### src/rtl/cvm300_capture_sequencer.sv
// One CVM300 capture: sensor reset, FIFO reset, settle, FRAME_REQ pulse, then LVAL line counting to completion or timeout.
// All outputs are registered from the next state, so they follow a command by one cycle; no flow control.
module cvm300_capture_sequencer #(
    parameter int RESET_HOLD_CYCLES = 16,
    parameter int FIFO_RST_CYCLES   = 4,
    parameter int SETTLE_CYCLES     = 4095,
    parameter int FRAME_REQ_WIDTH   = 1,
    parameter int LINES_PER_FRAME   = 488,
    parameter int TIMEOUT_CYCLES    = 1000000
) (
    input  logic        FSM_Clk,
    input  logic        reset,
    input  logic        sensor_rst_req,
    input  logic        grab_req,
    input  logic        continuous,
    input  logic        abort,
    input  logic        lval,
    output logic        sys_res_n,
    output logic        fifo_reset,
    output logic        frame_req,
    output logic        busy,
    output logic        frame_done,
    output logic        timeout_err,
    output logic [15:0] frame_count,
    output logic [9:0]  line_count,
    output logic [2:0]  state
);

    typedef enum logic [2:0] {
        ST_IDLE       = 3'd0,
        ST_SENSOR_RST = 3'd1,
        ST_FIFO_RST   = 3'd2,
        ST_SETTLE     = 3'd3,
        ST_FRAME_REQ  = 3'd4,
        ST_WAIT_LINES = 3'd5,
        ST_DONE       = 3'd6
    } state_t;

    localparam int M1      = (RESET_HOLD_CYCLES > FIFO_RST_CYCLES) ? RESET_HOLD_CYCLES : FIFO_RST_CYCLES;
    localparam int M2      = (M1 > SETTLE_CYCLES) ? M1 : SETTLE_CYCLES;
    localparam int M3      = (M2 > FRAME_REQ_WIDTH) ? M2 : FRAME_REQ_WIDTH;
    localparam int CNT_MAX = (M3 > TIMEOUT_CYCLES) ? M3 : TIMEOUT_CYCLES;
    localparam int CNT_W   = $clog2(CNT_MAX + 1);

    localparam logic [CNT_W-1:0] CNT_ONE     = CNT_W'(1);
    localparam logic [CNT_W-1:0] RH_LAST     = CNT_W'(RESET_HOLD_CYCLES - 1);
    localparam logic [CNT_W-1:0] FR_LAST     = CNT_W'(FIFO_RST_CYCLES - 1);
    localparam logic [CNT_W-1:0] SC_LAST     = CNT_W'(SETTLE_CYCLES - 1);
    localparam logic [CNT_W-1:0] FW_LAST     = CNT_W'(FRAME_REQ_WIDTH - 1);
    localparam logic [CNT_W-1:0] TO_LAST     = CNT_W'(TIMEOUT_CYCLES - 1);
    localparam logic [9:0]       LINES_FRAME = 10'(LINES_PER_FRAME);

    state_t             r_state;
    state_t             w_state_nxt;
    logic [CNT_W-1:0]   r_cnt;
    logic [CNT_W-1:0]   w_cnt_nxt;
    logic [9:0]         r_line_count;
    logic [9:0]         w_line_nxt;
    logic [9:0]         w_line_inc;
    logic [15:0]        r_frame_count;
    logic [15:0]        w_frame_nxt;
    logic               r_timeout_err;
    logic               w_terr_nxt;
    logic               r_grab_q;
    logic               r_lval_q;
    logic               w_grab_rise;
    logic               w_lval_rise;
    logic               r_sys_res_n;
    logic               r_fifo_reset;
    logic               r_frame_req;
    logic               r_busy;
    logic               r_frame_done;

    assign w_grab_rise = grab_req & ~r_grab_q;
    assign w_lval_rise = lval & ~r_lval_q;
    assign w_line_inc  = r_line_count + 10'd1;

    // Edge history tracks the inputs even during reset, so a level held high across reset is not an edge.
    always_ff @(posedge FSM_Clk) begin
        r_grab_q <= grab_req;
        r_lval_q <= lval;
    end

    always_comb begin
        w_state_nxt = r_state;
        w_cnt_nxt   = r_cnt;
        w_line_nxt  = r_line_count;
        w_frame_nxt = r_frame_count;
        w_terr_nxt  = r_timeout_err;
        if (sensor_rst_req) begin
            w_state_nxt = ST_SENSOR_RST;
            w_cnt_nxt   = '0;
        end else if (abort && (r_state != ST_IDLE) && (r_state != ST_SENSOR_RST)) begin
            w_state_nxt = ST_IDLE;
            w_cnt_nxt   = '0;
        end else begin
            case (r_state)
                ST_IDLE: begin
                    if (w_grab_rise) begin
                        w_state_nxt = ST_FIFO_RST;
                        w_cnt_nxt   = '0;
                        w_terr_nxt  = 1'b0;
                        w_line_nxt  = '0;
                    end
                end
                ST_SENSOR_RST: begin
                    if (r_cnt == RH_LAST) begin
                        w_state_nxt = ST_IDLE;
                        w_cnt_nxt   = '0;
                    end else begin
                        w_cnt_nxt = r_cnt + CNT_ONE;
                    end
                end
                ST_FIFO_RST: begin
                    if (r_cnt == FR_LAST) begin
                        w_state_nxt = ST_SETTLE;
                        w_cnt_nxt   = '0;
                    end else begin
                        w_cnt_nxt = r_cnt + CNT_ONE;
                    end
                end
                ST_SETTLE: begin
                    if (r_cnt == SC_LAST) begin
                        w_state_nxt = ST_FRAME_REQ;
                        w_cnt_nxt   = '0;
                    end else begin
                        w_cnt_nxt = r_cnt + CNT_ONE;
                    end
                end
                ST_FRAME_REQ: begin
                    if (r_cnt == FW_LAST) begin
                        w_state_nxt = ST_WAIT_LINES;
                        w_cnt_nxt   = '0;
                        w_line_nxt  = '0;
                    end else begin
                        w_cnt_nxt = r_cnt + CNT_ONE;
                    end
                end
                ST_WAIT_LINES: begin
                    // A completing edge in the timeout cycle still finishes the frame.
                    if (w_lval_rise && (w_line_inc == LINES_FRAME)) begin
                        w_state_nxt = ST_DONE;
                        w_cnt_nxt   = '0;
                        w_line_nxt  = w_line_inc;
                        w_frame_nxt = r_frame_count + 16'd1;
                    end else begin
                        if (w_lval_rise) begin
                            w_line_nxt = w_line_inc;
                        end
                        if (r_cnt == TO_LAST) begin
                            w_state_nxt = ST_IDLE;
                            w_cnt_nxt   = '0;
                            w_terr_nxt  = 1'b1;
                        end else begin
                            w_cnt_nxt = r_cnt + CNT_ONE;
                        end
                    end
                end
                ST_DONE: begin
                    w_cnt_nxt   = '0;
                    w_state_nxt = continuous ? ST_SETTLE : ST_IDLE;
                end
                default: begin
                    w_state_nxt = ST_IDLE;
                    w_cnt_nxt   = '0;
                end
            endcase
        end
    end

    always_ff @(posedge FSM_Clk) begin
        if (reset) begin
            r_state       <= ST_IDLE;
            r_cnt         <= '0;
            r_line_count  <= '0;
            r_frame_count <= '0;
            r_timeout_err <= 1'b0;
            r_sys_res_n   <= 1'b1;
            r_fifo_reset  <= 1'b0;
            r_frame_req   <= 1'b0;
            r_busy        <= 1'b0;
            r_frame_done  <= 1'b0;
        end else begin
            r_state       <= w_state_nxt;
            r_cnt         <= w_cnt_nxt;
            r_line_count  <= w_line_nxt;
            r_frame_count <= w_frame_nxt;
            r_timeout_err <= w_terr_nxt;
            r_sys_res_n   <= (w_state_nxt != ST_SENSOR_RST);
            r_fifo_reset  <= (w_state_nxt == ST_FIFO_RST);
            r_frame_req   <= (w_state_nxt == ST_FRAME_REQ);
            r_busy        <= (w_state_nxt != ST_IDLE);
            r_frame_done  <= (w_state_nxt == ST_DONE);
        end
    end

    assign sys_res_n   = r_sys_res_n;
    assign fifo_reset  = r_fifo_reset;
    assign frame_req   = r_frame_req;
    assign busy        = r_busy;
    assign frame_done  = r_frame_done;
    assign timeout_err = r_timeout_err;
    assign frame_count = r_frame_count;
    assign line_count  = r_line_count;
    assign state       = r_state;

endmodule

### config.mk
export PLATFORM = asap7
export DESIGN_NAME = cvm300_capture_sequencer
export DESIGN_NICKNAME = d
export VERILOG_FILES = /design/src/rtl/cvm300_capture_sequencer.sv
export SDC_FILE = /design/constraint.sdc
export NUM_CORES = 1
export LEC_CHECK = 0
export BUFFER_PORTS_ARGS = -buffer_cell BUFx2_ASAP7_75t_R
export CAP_MARGIN = 20
export CORE_MARGIN = 1.2
export CORE_UTILIZATION = 65
export CORNER = BC
export CTS_BUF_LIST = BUFx4_ASAP7_75t_R BUFx8_ASAP7_75t_R
export CTS_CLUSTER_DIAMETER = 10
export DETAILED_ROUTE_END_ITERATION = 10
export MAX_ROUTING_LAYER = M5
export PLACE_DENSITY = 0.88
export SYNTH_ARGS = -nofsm -noshare
export SYNTH_HDL_FRONTEND = slang
export SYNTH_SLANG_ARGS = --single-unit
### constraint.sdc
# times in ps, capacitances in fF
create_clock -name FSM_Clk -period 740 [get_ports FSM_Clk]
set_input_delay 37 -clock FSM_Clk [delete_from_list [all_inputs] [get_ports FSM_Clk]]
set_output_delay 37 -clock FSM_Clk [all_outputs]
set_load 3 [all_outputs]
==> summary.md <==
| Metric | Value |
|---|---|
| Status | `complete, no violations` |
| Die area | `126 um^2` |
| Mapped Cells | `between 400 and 500` |
| Vias per Instance | `7.30` |
| Number of global-route vias before repair | `3,367` |
| Max stage delay on crit path | `55 ps` |
| Cell Chain, Critical Path | `OR4x1, OA21x2, OR4x1, OR5x1, OR3x1, AOI21x1` |
| MaxCap Viol Count | `0` |
| Most common cell on crit path | `OR4x1` |
| Min-delay worst type | `in -> reg` |
| CP bufs+invs | `0` |
| Area contributors post-synth | `DFFHQNx1 (33%), OR3x1 (7.1%), NAND2x1 (5.2%), INVx1 (4.2%), AND2x2 (3.8%)` |
| Global-route usage over all layers | `11.9%` |
| Compound-gate portion of the synthesized area | `20.6%` |
| Worst-Margin Slew | `139 ps` |
| Adder-Cell Fraction of Synth Area | `0%` |
| Max clock buf depth | `2` |
| Die Wd | `roughly 11 um` |
| Antenna viol nets, final | `0` |
| Worst-skew pair later-pin latency | `roughly 46 ps` |
| VDD IR max | `around 0.0013 V` |
| Placeable Area | `75.6 um^2` |
| Area growth syn-to-layout | `9.30%` |
| RD Place Congestion | `0.618` |
| Simple-Gate Fraction of Synth Area | `33.3%` |
| First-pass GRT wire length | `approximately 1500 um` |
| Crit path arrival time | `roughly 320 ps` |
| Crit-path max FO | `11` |
| Pre-antenna DRT Iters | `4` |
| Max Clock Freq | `3.54 GHz` |
| Tcrit/Tclk final | `38.2%` |
| Placed wire-length estimate | `666 um` |
| Drt initial violations | `130` |
| Crit path to | `frame_count[10]` |
| Setup crit end kind | `flip-flop` |
| Final setup fails | `0` |
| Flop-to-flop setup slack | `458 ps` |
| Reg2Reg Depth | `6` |
| Req. time, crit path | `774 ps` |
| Leakage | `between 30 and 40 nW` |
| Post-synth top area cell | `DFFHQNx1` |
| Most common cell in the netlist | `DFFHQNx1` |
| Global route total overflow | `0` |
| Row cnt | `32` |
| CTS Sinks | `57` |
| CP Class | `reg -> reg` |
| CTS root buf | `BUFx4` |
| Synth Register Bits | `57` |
| Relative slew slack | `around 57%` |
| CP max stage cell | `DFFHQNx1` |
| Yosys warning count | `1` |
| Starting Density | `66.8%` |
| Post-synthesis sequential area ratio | `32.9%` |
| I/O Pins | `42` |
| # H-tree levels | `3` |
| Number of buffers created by CTS | `9` |
| Routed vias | `between 3,000 and 4,000` |
| Fraction of layout cells with a size suffix above 1 | `32.4%` |
| Post-route clock skew | `~3.2 ps` |
| PortBufs | `just over 40` |
| Die height | `11.2 um` |
| Most used DFF post-synth | `DFFHQNx1` |
| Antenna diodes | `0` |
| Share of the synthesized area in the top cell type | `32.9%` |
| Routed length per instance | `1.78 um` |
| Largest family of logic cells by synthesized area | `simple AND/OR/NAND/NOR gates` |
| Worst R2R Start | `line_count[0]` |
| Worst Setup Start Kind | `flip-flop` |
| Async set-reset flop share out of synthesis | `0%` |
| Tmin final | `282 ps` |
| RSZ-0062 raised after global routing | `no` |
| Pwr Total | `0.222 mW` |
| CP startpoint | `line_count[0]` |
| Filler Cell Count | `398` |
| Worst path top cell family by delay | `simple AND/OR/NAND/NOR gates` |
| Final wirelength | `899 um` |
| Avg Inst Size Synth | `between 0.1 and 0.15 um^2` |
| Clk pin slew, worst setup/hold paths | `about 15 ps` |
| Largest net degree at the start of global routing | `28` |
| Post-synthesis instance area | `50.5 um^2` |
| DP Cell Count | `between 400 and 500` |
| Min-delay src | `lval` |
| Stages on worst setup path | `6` |
| Post-route setup TNS | `0 ps` |
| Final non-filler cell total | `between 500 and 600` |
| XOR/XNOR Fraction of Synth Area | `5.11%` |
| Hold Violations, Final | `0` |
| Synth cell count leaders | `DFFHQNx1 (57), INVx1 (49), OR3x1 (41), NAND2x1 (30), AND2x2 (22)` |
| Fin nets | `444` |
| Pwr/cell area | `about 4000 nW/um^2` |
| Reg-to-reg endpoint | `frame_count[10]` |
| Drt drc | `0` |
| Synth cell types | `38` |
| Max Slew Vio Count | `0` |
| CTS tree | `done` |
| Syn nets | `412` |
per-layer routing:
metal / GRT usage (%) / wire, um
M3: 18.0 / 443
M5: 4.03 / 42
M6: - / 0
M2: 19.8 / 331
M4: 2.60 / 82
M7: - / 0
where the power goes:
part	internal, mW	switching (mW)	total (mW)
sequential	0.117	0.00114	0.118
clock	0.0414	0.0455	0.0868
combinational	0.00614	0.0107	0.0169
total	0.164	0.0573	0.222
worst register-to-register path: stages (launching register included):
cell and delay, ps:
DFFHQNx1 55, OR4x1 53, OA21x2 27, OR4x1 49, OR5x1 51, OR3x1 25, AOI21x1 9
registers in the layout, summed over array words and instances (netlist names), 3 cells and up:
register     cells
line_count      10
frame_count     16
state            3
r_cnt           20
cells in the final DEF (no fill, tap or decap), types with 2 or more instances in the layout:
cell type / count
NAND2x1: 30
OR2x2: 9
XNOR2x2: 11
OAI21x1: 14
NOR2x1: 9
BUFx2: 43
INVx1: 49
BUFx4: 10
DFFHQNx1: 57
OR2x4: 2
OAI22x1: 2
OR4x1: 17
OR3x4: 2
OA211x2: 12
XOR2x2: 4
OR3x2: 4
AOI211x1: 2
OA31x2: 3
INVx3: 2
AO22x1: 8
AO221x1: 5
INVx2: 3
OR4x2: 2
AND4x1: 5
OR3x1: 41
AOI21x1: 10
AND3x1: 16
OA21x2: 9
AND5x1: 3
AND2x2: 22
AO31x2: 2
NAND3x1: 4
OR5x1: 7
NOR3x1: 3
AO21x1: 15
layout make-up:
class / instances / area, um^2 / share of cell area [%]
Timing Repair Buffer: 43 / 3.13 / 5.68
Clock inverter: 5 / 0.365 / 0.661
Tap cell: 64 / 1.87 / 3.38
Inverter: 50 / 2.20 / 3.99
Clock buffer: 11 / 1.20 / 2.17
Multi-Input combinational cell: 276 / 29.8 / 54.0
Sequential cell: 57 / 16.6 / 30.1
cells by family after synthesis:
| logic type | Yosys count |
|---|---|
| flops | 57 |
| xor+xnor | 16 |
| buf+inv | 72 |
| compound gates | 84 |
| simple gates | 176 |
stage by stage:
| step | hold slack [ps] | worst slack [ps] | util [%] | cell area [um^2] |
|---|---|---|---|---|
| floorplan | 27.8 | 486 | - | 50.5 |
| global placement | 38.7 | 460 | 70.7 | 53.5 |
| detailed placement | 39.5 | 457 | 70.7 | 53.5 |
| CTS | 3.42 | 460 | 73.0 | 55.2 |
| global route | 1.26 | 452 | 73.0 | 55.2 |
| finish | 3.47 | 458 | 73.0 | 55.2 |
worst min path at each step:
stage                           end  slack, ps  cells after the start
finish                     r_lval_q          3                      2
global route               r_lval_q          1                      2
CTS                        r_lval_q          3                      2
detailed placement  frame_count[14]         40                      1
global placement    frame_count[14]         39                      1
floorplan                  r_grab_q         28                      0
repair_timing:
item / CTS / global route
endpoints found under the hold margin: 2 / 0
hold buffers: 2 / 0
setup buffers: 0 / 0
endpoints found under the setup margin: 0 / 0
resized for setup: 0 / 0
Note: power is estimated with default switching activity, not from simulation.
